## src/rtl/fetch_unit.sv

```systemverilog
// Instruction fetch front end: issues word-aligned reads to the instruction store,
// queues the returned words and hands them to decode over a valid/ready handshake.
module fetch_unit #(
    parameter logic [15:0] RESET_PC  = 16'h0000,
    parameter int          MEM_BYTES = 72,
    parameter int          DEPTH     = 2
) (
    input  logic        clk,
    input  logic        rst,
    output logic [15:0] mem_addr,
    input  logic [31:0] mem_instr,
    output logic        instr_valid,
    output logic [31:0] instr_out,
    output logic [15:0] instr_pc,
    input  logic        instr_ready,
    input  logic        redirect_valid,
    input  logic [15:0] redirect_pc,
    output logic        halted
);

    localparam int          PW      = (DEPTH > 1) ? $clog2(DEPTH) : 1;
    localparam int          CW      = $clog2(DEPTH + 1);
    localparam logic [15:0] LAST_PC = 16'(MEM_BYTES - 4);
    localparam logic [CW:0] DEPTH_C = (CW + 1)'(DEPTH);
    localparam logic [PW-1:0] LAST_IDX = PW'(DEPTH - 1);

    logic [15:0]   r_fetch_pc;
    logic          r_pending;
    logic [15:0]   r_pending_pc;
    logic [31:0]   r_q_instr [DEPTH];
    logic [15:0]   r_q_pc    [DEPTH];
    logic [PW-1:0] r_head;
    logic [PW-1:0] r_tail;
    logic [CW-1:0] r_count;

    logic          w_in_range;
    logic          w_pop;
    logic          w_push;
    logic          w_issue;
    logic [CW:0]   w_credit;
    logic          w_unused_redirect_lsbs;

    function automatic logic [PW-1:0] next_ptr(input logic [PW-1:0] p);
        return (p == LAST_IDX) ? '0 : p + 1'b1;
    endfunction

    assign w_in_range = (r_fetch_pc <= LAST_PC);
    assign w_pop      = instr_valid & instr_ready & ~redirect_valid;
    assign w_push     = r_pending & ~redirect_valid;
    // Credit counts the in-flight word so a response always finds a free slot.
    assign w_credit   = {1'b0, r_count} + (CW + 1)'(r_pending) - (CW + 1)'(w_pop);
    assign w_issue    = ~redirect_valid & w_in_range & (w_credit < DEPTH_C);

    assign w_unused_redirect_lsbs = &{1'b1, redirect_pc[1:0]};

    assign mem_addr    = r_fetch_pc;
    assign instr_valid = (r_count != '0);
    assign instr_out   = instr_valid ? r_q_instr[r_head] : '0;
    assign instr_pc    = instr_valid ? r_q_pc[r_head]    : '0;
    assign halted      = ~w_in_range & (r_count == '0) & ~r_pending;

    // NOTE: sequential state uses non-blocking assignments so every register
    // samples pre-edge values regardless of statement order.
    always_ff @(posedge clk or posedge rst) begin
        if (rst) begin
            r_fetch_pc   <= RESET_PC;
            r_pending    <= 1'b0;
            r_pending_pc <= '0;
            r_head       <= '0;
            r_tail       <= '0;
            r_count      <= '0;
        end else if (redirect_valid) begin
            r_fetch_pc   <= {redirect_pc[15:2], 2'b00};
            r_pending    <= 1'b0;
            r_head       <= '0;
            r_tail       <= '0;
            r_count      <= '0;
        end else begin
            r_pending <= w_issue;
            if (w_issue) begin
                r_fetch_pc   <= r_fetch_pc + 16'd4;
                r_pending_pc <= r_fetch_pc;
            end
            if (w_push) r_tail <= next_ptr(r_tail);
            if (w_pop)  r_head <= next_ptr(r_head);
            case ({w_push, w_pop})
                2'b10:   r_count <= r_count + 1'b1;
                2'b01:   r_count <= r_count - 1'b1;
                default: r_count <= r_count;
            endcase
        end
    end

    // NOTE: queue storage is not reset; the outputs are masked by instr_valid,
    // so stale contents are never observable.
    always_ff @(posedge clk) begin
        if (w_push) begin
            r_q_instr[r_tail] <= mem_instr;
            r_q_pc[r_tail]    <= r_pending_pc;
        end
    end

endmodule
```

## config.mk

```make
export PLATFORM = asap7
export DESIGN_NAME = fetch_unit
export DESIGN_NICKNAME = d
export VERILOG_FILES = /design/src/rtl/fetch_unit.sv
export SDC_FILE = /design/constraint.sdc
export NUM_CORES = 1
export LEC_CHECK = 0
export BUFFER_PORTS_ARGS = -buffer_cell BUFx4_ASAP7_75t_R
export CORE_UTILIZATION = 51
export CORNER = TC
export DETAILED_ROUTE_END_ITERATION = 16
export GPL_TIMING_DRIVEN = 0
export PLACE_DENSITY = 0.74
export SLEW_MARGIN = 20
export SYNTH_ARGS = -nofsm -noshare
export SYNTH_HDL_FRONTEND = slang
export SYNTH_SLANG_ARGS = --single-unit
```

## constraint.sdc

```tcl
# times in ps, capacitances in fF
create_clock -name clk -period 250 [get_ports clk]
set_clock_uncertainty 10 [all_clocks]
set_input_delay 25 -clock clk [delete_from_list [all_inputs] [get_ports clk]]
set_output_delay 25 -clock clk [all_outputs]
set_load 2 [all_outputs]
```

# == Word-level counts from Yosys, hierarchy flattened ==
# Memories as Yosys holds them, arrays and structs flattened.
# Cells that the tools add are included.
# classes
add_sub_neg,7
order_cmp,2
n_mux,15
reduce_logical,7
bitwise,10
eq_ne,2
# ops
cell,count
16-bit two-way mux,3
32-bit two-way mux,1
16-bit by 3-bit adder with 16-bit output (second input constant),1
16-bit by 7-bit <= comparator with 1-bit output (second input constant),1
1-bit two-way mux,9
2-bit nonzero test,4
1-bit bitwise AND,7
2-bit one-hot mux with 2 select lines,1
2-bit by 1-bit adder with 3-bit output,1
3-bit by 2-bit < comparator with 1-bit output (second input constant),1
1-bit inverter,3
3-bit nonzero test,1
3-bit by 1-bit subtractor with 3-bit output,1
1-bit adder (second input constant),2
2-bit by 1-bit adder with 2-bit output (second input constant),1
2-bit by 1-bit == test with 1-bit output (second input constant),1
2-bit == test (second input constant),1
2-bit logical NOT,1
2-bit two-way mux,1
2-bit AND reduction,1
2-bit by 1-bit subtractor with 2-bit output (second input constant),1
# totals
mem_bits_rw,96
out_inout_bits,66
register_bits,37
input_bits,52
word_cells,51
n_memories,2
# mem_list
memory,depth,width,rd,rd_clocked_by_memory_dff,wr,line_no,text
r_q_instr,2,32,1,0,1,30,logic [31:0] r_q_instr [DEPTH];
r_q_pc,2,16,1,0,1,31,logic [15:0] r_q_pc [DEPTH];

# == Longest topological paths before layout ==
# Gate-level depths: netlist (run 1).
# logic_depth
depth_word,8
ltp_mapped,7
mapped_depth_nobuf,5

# == Worst setup path after synthesis (run 1) ==
# Ideal clock, no wire load.
# synth_path
path_type,register to register
startpoint,reg r_fetch_pc[3] (netlist: mem_addr[3])
endpoint,reg r_pending
synth_period_minus_slack_ps,258.5
arrival_ps,219.9
path_slack_ps,-8.5
setup_ps,28.6
stages_incl_launch_ff,6
required_time_ps,211.4
n_path_buf,1
cell_sequence,DFFASRHQNx1 -> AND3x1 -> OA211x2 -> AND2x2 -> AND4x2 -> BUFx12f
# synth_between
elab_chain_len,4
# synth_rtl
element,line_no,text
from (decl),27,logic [15:0] r_fetch_pc;
from (signal assigned),73,"r_fetch_pc <= {redirect_pc[15:2], 2'b00};"
from (signal assigned),81,r_fetch_pc <= r_fetch_pc + 16'd4;
16-bit by 7-bit <= comparator with 1-bit output,47,assign w_in_range = (r_fetch_pc <= LAST_PC);
1-bit bitwise AND (2 in series),52,assign w_issue = ~redirect_valid & w_in_range & (w_credit < DEPTH_C);
1-bit two-way mux,72,end else if (redirect_valid) begin
to (signal assigned),79,r_pending <= w_issue;
to (decl),28,logic r_pending;
# No other way between the ends.
# A chain may end at the register's enable or synchronous reset.

# == Worst setup path in the final report (run 1) ==
# layout_path
startpoint,reg r_head
endpoint,out instr_pc[2]
# layout_between
elab_chain_len,2
# layout_rtl
element,line_no,text
from (decl),32,logic [PW-1:0] r_head;
from (signal assigned),85,if (w_pop) r_head <= next_ptr(r_head);
memory 2 x 16 bit,-,
16-bit two-way mux,59,assign instr_pc = instr_valid ? r_q_pc[r_head] : '0;
to (decl),14,"output logic [15:0] instr_pc,"
# No other way between the ends.

==> results of run 1 <==
[layer usage]
metal	GRT usage, %	vias to the layer above	part of all wire, %
M7	0	-	0
M6	0	0	0
M5	2.761	0	2.6
M4	3.502	78	10
M3	25.79	463	53
M2	23.67	3696	34
M1	-	2672	-
[cells by family after synthesis]
kind of cell | count (synthesis)
xor+xnor | 2
buf+inv | 115
flops | 125
other cells | 2
compound gates | 173
simple gates | 197
[synthesized netlist by cell type]
master       instances
DFFHQNx1            92
AO21x1              78
INVx1               64
NAND2x1             62
AND2x2              56
OA211x2             48
NOR2x1              42
BUFx2               37
DFFASRHQNx1         33
AOI21x1             21
OA21x2              18
AND3x1              11
BUFx3                9
NOR2x2               9
AND4x1               4
OR3x1                4
AO32x1               3
OR4x1                3
AND5x1               2
AO31x2               2
BUFx6f               2
AND4x2               1
AO221x1              1
BUFx12f              1
INVx2                1
INVx4                1
NAND2x2              1
NOR3x1               1
OA31x2               1
OAI21x1              1
OR3x2                1
TIEHIx1              1
TIELOx1              1
XNOR2x2              1
XOR2x2               1
[area by class of cell]
class	count	area share (%)
Buffer	48	4.901
Clock buffer	31	4.494
Clock inverter	1	0.05821
Inverter	66	2.491
Multi-Input combinational cell	372	29.74
Sequential cell	125	31.41
Tap cell	92	2.142
Tie cell	37	1.292
Timing Repair Buffer	298	23.47
[report_power, final]
group | internal (mW) | switching [mW]
combinational | 0.127 | 0.0748
clock | 0.454 | 0.233
sequential | 0.630 | 0.0428
total | 1.21 | 0.351
[registers in the layout, summed over array words and instances, names as in the netlist]
name and flops:
r_q_pc 28, r_pending_pc 14, r_count 2, mem_addr 14
r_pending 1, r_q_instr 64, r_tail 1, r_head 1
[cells in the final DEF, fill, tap and decap left out, types with 12 or more instances in the layout]
cell type	netlist	layout
BUFx3	9	47
BUFx4	0	59
AO21x1	78	77
INVx1	64	56
OA21x2	18	18
BUFx12f	1	12
TIEHIx1	1	33
NAND2x1	62	52
AND2x2	56	54
NOR2x1	42	42
BUFx10	0	22
BUFx6f	2	74
DFFHQNx1	92	92
AOI21x1	21	21
BUFx2	37	154
OA211x2	48	48
DFFASRHQNx1	33	33
[timing repair]
item,4_1_cts,5_1_grt
resized for setup,132,84
pin swaps,15,36
setup endpoints to repair,113,132
hold endpoints to repair,118,0
gates cloned,4,5
setup buffers,26,21
hold buffers,136,0
[worst reg2reg max path, stage delays in order (launching register included)]
cell	delay [ps]
DFFASRHQNx1	60
BUFx6f	23
BUFx6f	17
BUFx6f	15
BUFx6f	18
OA211x2	36
OR3x2	39
AND4x2	26
BUFx6f	26
NOR2x2	12
[worst paths after layout]
check / from / slack [ps] / endpoint / cells after the start
max in group asynchronous: rst / 183 / r_head / 4
max reg2reg: r_count[1] / -52 / r_pending_pc[13] / 9
max: r_head / -67 / instr_pc[2] / 5
min reg2reg: r_q_pc[0][5] / 43 / r_q_pc[0][5] / 1
min in group clk: redirect_pc[2] / 6 / mem_addr[2] / 5
min: rst / 5 / r_pending_pc[9] / 4
==> reports/metrics.csv, run 1 <==
stage,metric,value,unit
final_layout,final_area,125.2,um2
critical_path,required,215,ps
pwr,ir_worst_vdd,4863,uV
logic_synthesis,yosysTopAreaCell,DFFHQNx1,
timing,final_hold_viol_count,0,
cts,clk_pin_slew,15,ps
timing,setup_ws,-67.33,ps
logic_synthesis,netlist_area,82.83,um2
route,wl_m4,214,um
timing,report.final.slew_viol_count,0,
timing,rsz0062_at_grt,true,
cts,cts_tree,built,
final_layout,syn_to_final_growth,51.21,%
logic_synthesis,ys.warnings.count,1,
die,initial_core_util,52.55,%
timing,period_needed,317.3,ps
pwr,powerDensity,12470,nW/um2
logic_synthesis,syn_area_per_cell,0.1349,um2
job,drv_cap,0,
route,vias_per_cell,6.457,
timing,setup-violations-final,69,
final_layout,final_util,79.46,%
logic_synthesis,synth_fa_ha_area_share,0,%
critical_path,cp_max_fo,6,
global_route,grt_max_degree,34,
final_layout,nets,1017,
cts,numCtsBuffers,17,
final_layout,instances_no_fill,1070,
global_route,grt_overflow,0,
timing,holdWs,5.426,ps
route,routed_wl,2062,um
global_route,grt_pass1_vias,6717,
final_layout,multi_input_area,37.25,um2
placement,dp.cells,850,
pwr,cellLeakagePower,149.4,nW
critical_path,path_cells,BUFx6f -> BUFx6f -> NAND2x1 -> OA211x2 -> BUFx6f,
cts,htreeDepth,4,
placement,portBuffers,109,
die,die_x,14.74,um
critical_path,slowest_delay,71,ps
route,wl_per_cell,1.927,um
route,dr.pass1.iters,4,
critical_path,crit_slowest_cell,DFFASRHQNx1,
logic_synthesis,yosys-top-cells-area,"DFFHQNx1, DFFASRHQNx1, AO21x1",
logic_synthesis,synth_top_area_share,32.39,%
critical_path,crit_family,buffers and inverters,
critical_path,endpoint_kind,output pin,
critical_path,path_common_cell,BUFx6f,
logic_synthesis,synth_comb_area_leader,simple AND/OR/NAND/NOR gates,
critical_path,cp.arrival,282,ps
route,vias,6909,
status,status,"complete, but fails checks",
logic_synthesis,synth-seq-cells,125,
cts,clk_latency,83,ps
route,wl_m2,693,um
pwr,finalPower,1.561,mW
final_layout,drive_above_1_share,55.11,%
cts,cts.path.max_buffers,2,
logic_synthesis,ys_types,35,
route,wl_m3,1100,um
logic_synthesis,yosys.area_share.simple,21.84,%
global_route,grt_usage,11.54,%
cts,cts.sinks,125,
timing,fmax,3151,MHz
logic_synthesis,ys_seq_area_share,47.49,%
critical_path,path_class,flip-flop to output pin,
placement,place_ws,-35.77,ps
timing,fin_setup_tns,-3935,ps
global_route,grt_first_pass_wirelength,3170,um
logic_synthesis,synthCells,614,
route,drc,0,
route,drtIter0Drc,127,
timing,slew_headroom,52.71,%
logic_synthesis,synth_compound_area_share,21.74,%
placement,dpl_cell_area,98.27,um2
final_layout,fillers,681,
die,ios,118,
logic_synthesis,synth_xor_area_share,0.3873,%
die,coreArea,157.6,um2
final_layout,antenna_cells,0,
timing,period_share,126.9,%
critical_path,startpoint_type,flip-flop,
timing,tightest_slew,151.3,ps
route,ant_nets,0,
placement,gp_congestion,0.5476,
placement,dpl.hpwl,1243,um
die,num_rows,46,
die,die-area,217.4,um2
status,violations,negative setup slack,
final_layout,seqCellArea,39.34,um2
cts,cts-root-buf,BUFx4,
worst_hold_path,hold_path_class,primary input to asynchronous set/reset pin,
die,dieHeight,14.74,um
critical_path,critPathBufInv,3,
No activity file was read; power rests on OpenSTA's default activity.
==> inputs of run 2 (changes only) <==
--- a/config.mk
+++ b/config.mk
@@ -6,11 +6,11 @@
 export NUM_CORES = 1
 export LEC_CHECK = 0
 export BUFFER_PORTS_ARGS = -buffer_cell BUFx4_ASAP7_75t_R
-export CORE_UTILIZATION = 51
+export CORE_UTILIZATION = 56
 export CORNER = TC
 export DETAILED_ROUTE_END_ITERATION = 16
 export GPL_TIMING_DRIVEN = 0
-export PLACE_DENSITY = 0.74
+export PLACE_DENSITY = 0.77
 export SLEW_MARGIN = 20
 export SYNTH_ARGS = -nofsm -noshare
 export SYNTH_HDL_FRONTEND = slang
==> constraint.sdc (replaced) <==
# times in ps, capacitances in fF
create_clock -name clk -period 345 [get_ports clk]
set_clock_uncertainty 10 [all_clocks]
set_input_delay 34.5 -clock clk [delete_from_list [all_inputs] [get_ports clk]]
set_output_delay 34.5 -clock clk [all_outputs]
set_load 2 [all_outputs]
==> run 2 against run 1 <==
The flow now finishes without violations. Via count down 7.3%. Flip-flop and latch count unchanged. Largest cell class unchanged. Final cell count down 7.2%. Largest power group is now registers.
==> reports/metrics.csv, run 2 (synthesis results as in run 1) <==
stage,metric,value,unit,change
cts,cts.sinks,125,,unchanged
placement,gp_congestion,0.5556,,was 0.5476
global_route,grt_max_degree,34,,unchanged
job,drv_cap,0,,unchanged
pwr,seq_power_share,46.6,%,was 43.1%
final_layout,regMostFlops,r_q_instr,,unchanged
critical_path,required,301,ps,was 215 ps
pwr,swShare,24.15,%,was 22.47%
global_route,grt_overflow,0,,unchanged
pwr,finalPower,1.044,mW,was 1.561 mW
pwr,p_clk_share,41.5,%,was 44.0%
pwr,ir_worst_vdd,3695,uV,was 4863 uV
final_layout,largest_reg_flops,64,,unchanged
timing,tightest_slew,151.4,ps,was 151.3 ps
cts,numCtsBuffers,17,,unchanged
global_route,grt_usage,11.00,%,was 11.54%
timing,slew_headroom,52.68,%,was 52.71%
route,vias_per_cell,6.449,,was 6.457
final_layout,drive_above_1_share,49.61,%,was 55.11%
critical_path,cp_max_fo,3,,was 6
placement,dpl.hpwl,1235,um,was 1243 um
die,ios,118,,unchanged
critical_path,path_class,flip-flop to output pin,,unchanged
die,dieHeight,14.16,um,was 14.74 um
pwr,switching_power,252.2,uW,was 350.8 uW
route,wl_m2,608,um,was 693 um
placement,portBuffers,109,,unchanged
route,dr.pass1.iters,3,,was 4
critical_path,cp.arrival,293,ps,was 282 ps
cts,htreeDepth,4,,unchanged
global_route,grt_pass1_vias,6088,,was 6717
cts,cts.path.max_buffers,2,,unchanged
pwr,powerDensity,9317,nW/um2,was 12470 nW/um2
timing,period_share,97.88,%,
critical_path,startpoint_type,flip-flop,,unchanged
route,drc,0,,unchanged
die,num_rows,44,,was 46
final_layout,layout_common_cells,"BUFx2, BUFx4, DFFHQNx1, AO21x1, INVx1",,"was BUFx2, DFFHQNx1, AO21x1, BUFx6f, BUFx4"
critical_path,endpoint_kind,output pin,,unchanged
route,wl_m4,195,um,was 214 um
die,die_x,14.16,um,was 14.74 um
pwr,combPwrFrac,11.9,%,was 12.9%
cts,cts-root-buf,BUFx4,,unchanged
route,routed_wl,1799,um,was 2062 um
die,initial_core_util,57.64,%,was 52.55%
cts,cts_tree,built,,unchanged
final_layout,top_regs,"r_q_instr (64), r_q_pc (28)",,unchanged
final_layout,nets,944,,was 1017
pwr,cellLeakagePower,117.9,nW,was 149.4 nW
route,ant_nets,0,,unchanged
cts,clk_latency,83,ps,about the same
route,wl_per_cell,1.812,um,was 1.927 um
timing,period_needed,337.7,ps,
route,wl_m3,938,um,was 1100 um
status,status,"finished, final reports clean",,"was complete, but fails checks"
timing,final_hold_viol_count,0,,unchanged
final_layout,antenna_cells,0,,unchanged
timing,fmax,2961,MHz,
final_layout,syn_to_final_growth,35.33,%,was 51.21%
global_route,grt_first_pass_wirelength,2796,um,was 3170 um
timing,setup-violations-final,0,,was 69
timing,rsz0062_at_grt,true,,unchanged
route,vias,6404,,was 6909
final_layout,final_util,78.00,%,was 79.46%
pwr,p_int,792.0,uW,was 1.211 mW
cts,clk_pin_slew,15,ps,about the same
final_layout,final_common_cell,BUFx2,,unchanged
timing,report.final.slew_viol_count,0,,unchanged
route,drtIter0Drc,139,,was 127
die,die-area,200.5,um2,was 217.4 um2
die,coreArea,143.7,um2,was 157.6 um2
worst_hold_path,hold_path_class,primary input to flip-flop,,was primary input to asynchronous set/reset pin
[run 2: path summary, 6_finish.rpt]
kind,from,endpoint,slack (ps),depth (start not counted)
setup / recovery,mem_addr[14],halted,7,5
hold reg to reg,r_q_pc[0][6],r_q_pc[0][6],44,1
setup reg to reg,r_count[0],r_pending_pc[9],44,8
max in group asynchronous,rst,r_pending_pc[11],268,4
min in group asynchronous,rst,r_pending_pc[9],11,4
hold / removal,mem_instr[16],r_q_instr[1][16],5,4
[run 2: critical path, cell delays in order, from the launching register on]
cell and delay, ps:
DFFASRHQNx1 69, AND2x2 28, OA211x2 42, NAND2x2 13
AND4x1 32, BUFx4 26
[run 2: power groups by stage]
stage	registers (mW)	clock network (mW)	logic (mW)
after floorplan	0.495	0	0.0680
after global placement	0.498	0	0.0966
after detailed placement	0.499	0	0.0981
after CTS	0.487	0.437	0.119
after global routing	0.488	0.453	0.130
final	0.486	0.434	0.124
[run 2: layer usage]
metal / track usage [%] / share of wire [%] / vias to the layer above
M1: - / - / 2526
M2: 22.16 / 34 / 3428
M3: 24.07 / 52 / 384
M4: 4.230 / 11 / 66
M5: 2.921 / 3.2 / 0
M6: 0 / 0 / 0
M7: 0 / 0 / -
[run 2: area by class of cell]
cell class | count | area (um2)
Fill cell | 694 | 31.61
Clock inverter | 9 | 0.7144
Multi-Input combinational cell | 372 | 36.54
Inverter | 66 | 2.960
Buffer | 49 | 4.461
Tie cell | 37 | 1.618
Tap cell | 88 | 2.566
Clock buffer | 23 | 4.243
Sequential cell | 125 | 39.34
Timing Repair Buffer | 224 | 19.65
[run 2: metrics by stage]
stage,setup TNS [ps],hold slack (ps),setup slack (ps),instance area [um2],instances
6_report,0,5.036,7.310,112.1,993
5_1_grt,-2.925,0.3038,-2.925,112.1,993
4_1_cts,0,0.3546,0.2679,110.7,978
3_5_place_dp,0,43.74,49.03,98.07,846
3_3_place_gp,0,43.15,49.39,98.05,846
2_1_floorplan,0,31.65,86.51,84.36,649
[run 2: what timing repair did]
action                     in CTS  in global routing
hold buffers                   97                  8
setup endpoints to repair      36                 36
gates resized for setup        12                  6
hold endpoints to repair      118                  7
setup buffers                   3                  7
pin swaps                       0                  3
==> inputs of run 3 (changes only) <==
--- a/config.mk
+++ b/config.mk
@@ -6,11 +6,13 @@
 export NUM_CORES = 1
 export LEC_CHECK = 0
 export BUFFER_PORTS_ARGS = -buffer_cell BUFx4_ASAP7_75t_R
-export CORE_UTILIZATION = 56
+export CELL_PAD_IN_SITES_DETAIL_PLACEMENT = 1
+export CELL_PAD_IN_SITES_GLOBAL_PLACEMENT = 1
+export CORE_UTILIZATION = 45
 export CORNER = TC
 export DETAILED_ROUTE_END_ITERATION = 16
 export GPL_TIMING_DRIVEN = 0
-export PLACE_DENSITY = 0.77
+export PLACE_DENSITY = 0.78
 export SLEW_MARGIN = 20
 export SYNTH_ARGS = -nofsm -noshare
 export SYNTH_HDL_FRONTEND = slang
==> run 3 against run 2 <==
Critical path depth is 1 higher. Sequential share of layout area shrank 0.52 points. Die area up 21%. Combinational power is 4% higher. Fmax grew 0.29%. Final cell count increased by 1.7%. Sequential power barely moved.
==> reports/metrics.csv, run 3 (synthesis results as in run 1) <==
stage,metric,value,unit,change
status,status,"finished, final reports clean",,unchanged
critical_path,crit_start,r_count[0],,was mem_addr[14]
critical_path,required,301,ps,about the same
job,drv_cap,0,,unchanged
route,vias_per_cell,6.377,,was 6.449
critical_path,r2r_slack,38,ps,was 44 ps
cts,clk_latency,85,ps,was 83 ps
final_layout,final_area,113.8,um2,was 112.1 um2
cts,cts-root-buf,BUFx4,,unchanged
timing,fmax,2970,MHz,was 2961 MHz
timing,final_hold_viol_count,0,,unchanged
timing,report.final.slew_viol_count,0,,unchanged
placement,portBuffers,109,,unchanged
route,ant_nets,0,,unchanged
cts,cts.path.max_buffers,2,,unchanged
pwr,powerDensity,9762,nW/um2,was 9317 nW/um2
route,drtIter0Drc,141,,was 139
timing,tightest_slew,147.8,ps,was 151.4 ps
critical_path,r2r-end,mem_addr[3],,was r_pending_pc[9]
worst_hold_path,hold_path_class,primary input to flip-flop,,unchanged
final_layout,final_common_cell,BUFx2,,unchanged
final_layout,nets,951,,was 944
global_route,grt_pass1_vias,6636,,was 6088
cts,cts_tree,built,,unchanged
critical_path,cp_max_fo,6,,was 3
route,wl_per_cell,2.025,um,was 1.812 um
timing,setup_ws,8.280,ps,was 7.310 ps
pwr,ir_worst_vdd,3942,uV,was 3695 uV
critical_path,reg2regPathDepth,9,,was 8
timing,period_needed,336.7,ps,was 337.7 ps
final_layout,syn_to_final_growth,37.35,%,was 35.33%
die,die_x,15.57,um,was 14.16 um
timing,slew_headroom,53.80,%,was 52.68%
cts,numCtsBuffers,17,,unchanged
critical_path,endpoint_kind,output pin,,unchanged
placement,gp_congestion,0.5516,,was 0.5556
global_route,grt_overflow,0,,unchanged
final_layout,largest_reg_flops,64,,unchanged
final_layout,final_util,63.70,%,was 78.00%
global_route,grt_first_pass_wirelength,3277,um,was 2796 um
final_layout,fillers,1362,,was 694
final_layout,antenna_cells,0,,unchanged
final_layout,drive_above_1_share,50.00,%,was 49.61%
global_route,grt_usage,10.61,%,was 11.00%
worst_hold_path,min_to,r_q_instr[0][16],,was r_q_instr[1][16]
final_layout,layout_common_cells,"BUFx2, BUFx4, DFFHQNx1, AO21x1, INVx1",,unchanged
critical_path,cp.arrival,292,ps,was 293 ps
pwr,cellLeakagePower,120.2,nW,was 117.9 nW
timing,period_share,97.60,%,was 97.88%
placement,place_ws,46.20,ps,was 49.03 ps
timing,rsz0062_at_grt,true,,unchanged
die,initial_core_util,46.38,%,was 57.64%
critical_path,startpoint_type,flip-flop,,unchanged
route,routed_wl,2045,um,was 1799 um
placement,dpl.hpwl,1362,um,was 1235 um
cts,htreeDepth,4,,unchanged
die,dieHeight,15.57,um,was 14.16 um
critical_path,r2r-start,r_count[0],,unchanged
die,die-area,242.3,um2,was 200.5 um2
placement,dpl_cell_area,98.36,um2,was 98.07 um2
global_route,grt_max_degree,34,,unchanged
cts,clk_pin_slew,16,ps,was 15 ps
worst_hold_path,hold_depth,4,,unchanged
die,num_rows,49,,was 44
die,coreArea,178.6,um2,was 143.7 um2
route,vias,6441,,was 6404
timing,holdWs,5.154,ps,was 5.036 ps
route,dr.pass1.iters,3,,unchanged
final_layout,regMostFlops,r_q_instr,,unchanged
critical_path,path_class,flip-flop to output pin,,unchanged
die,ios,118,,unchanged
final_layout,top_regs,"r_q_instr (64), r_q_pc (28)",,unchanged
cts,cts.sinks,125,,unchanged
timing,setup-violations-final,0,,unchanged
route,drc,0,,unchanged
worst_hold_path,holdCritStartpoint,mem_instr[16],,unchanged
## run 3: cell type report
cell class                      instances  area, um2  area share, %
Timing Repair Buffer                  231      20.28          17.83
Clock inverter                          6     0.4811         0.4229
Sequential cell                       125      39.34          34.58
Buffer                                 49      4.476          3.934
Clock buffer                           26      5.220          4.588
Inverter                               66      2.960          2.602
Tap cell                               98      2.858          2.512
Tie cell                               37      1.618          1.423
Multi-Input combinational cell        372      36.54          32.12
## run 3: stage by stage
step           total power, mW  instances  setup TNS, ps
2_1_floorplan           0.5634        649              0
3_3_place_gp            0.5951        856              0
3_5_place_dp            0.5979        856              0
4_1_cts                  1.111       1000              0
5_1_grt                  1.137       1010         -1.323
6_report                 1.111       1010              0
## run 3: how the worst max path moves through the flow
stage / to / cells after the start
2_1_floorplan: r_pending / 5
3_3_place_gp: instr_pc[3] / 6
3_5_place_dp: instr_pc[3] / 6
4_1_cts: instr_pc[2] / 6
5_1_grt: halted / 5
6_report: instr_out[31] / 6
## run 3: what timing repair did
action	CTS	global route
hold endpoints to repair	118	5
setup buffers	10	6
pin swaps	0	6
gates resized for setup	14	7
setup endpoints to repair	43	40
hold buffers	102	4
## run 3: routing by layer
metal	up-vias	track usage (%)	wire, um
M2	3519	21.44	760
M4	79	3.379	155
M3	303	23.49	1063
M5	0	3.023	67
M6	0	0	0
M7	-	0	0
M1	2540	-	-
## run 3: power by group
group	switching (mW)	internal [mW]	leakage [nW]	total, mW
Sequential	0.0294	0.456	25.9	0.486
Clock	0.178	0.318	8.30	0.496
Combinational	0.0500	0.0787	86.0	0.129
Total	0.257	0.853	120	1.11
## run 3: worst max-delay path: stages (launching register included)
cell         delay [ps]
DFFASRHQNx1          59
BUFx6f               21
NAND2x2              14
BUFx6f               22
BUFx3                21
OA211x2              38
BUFx4                29
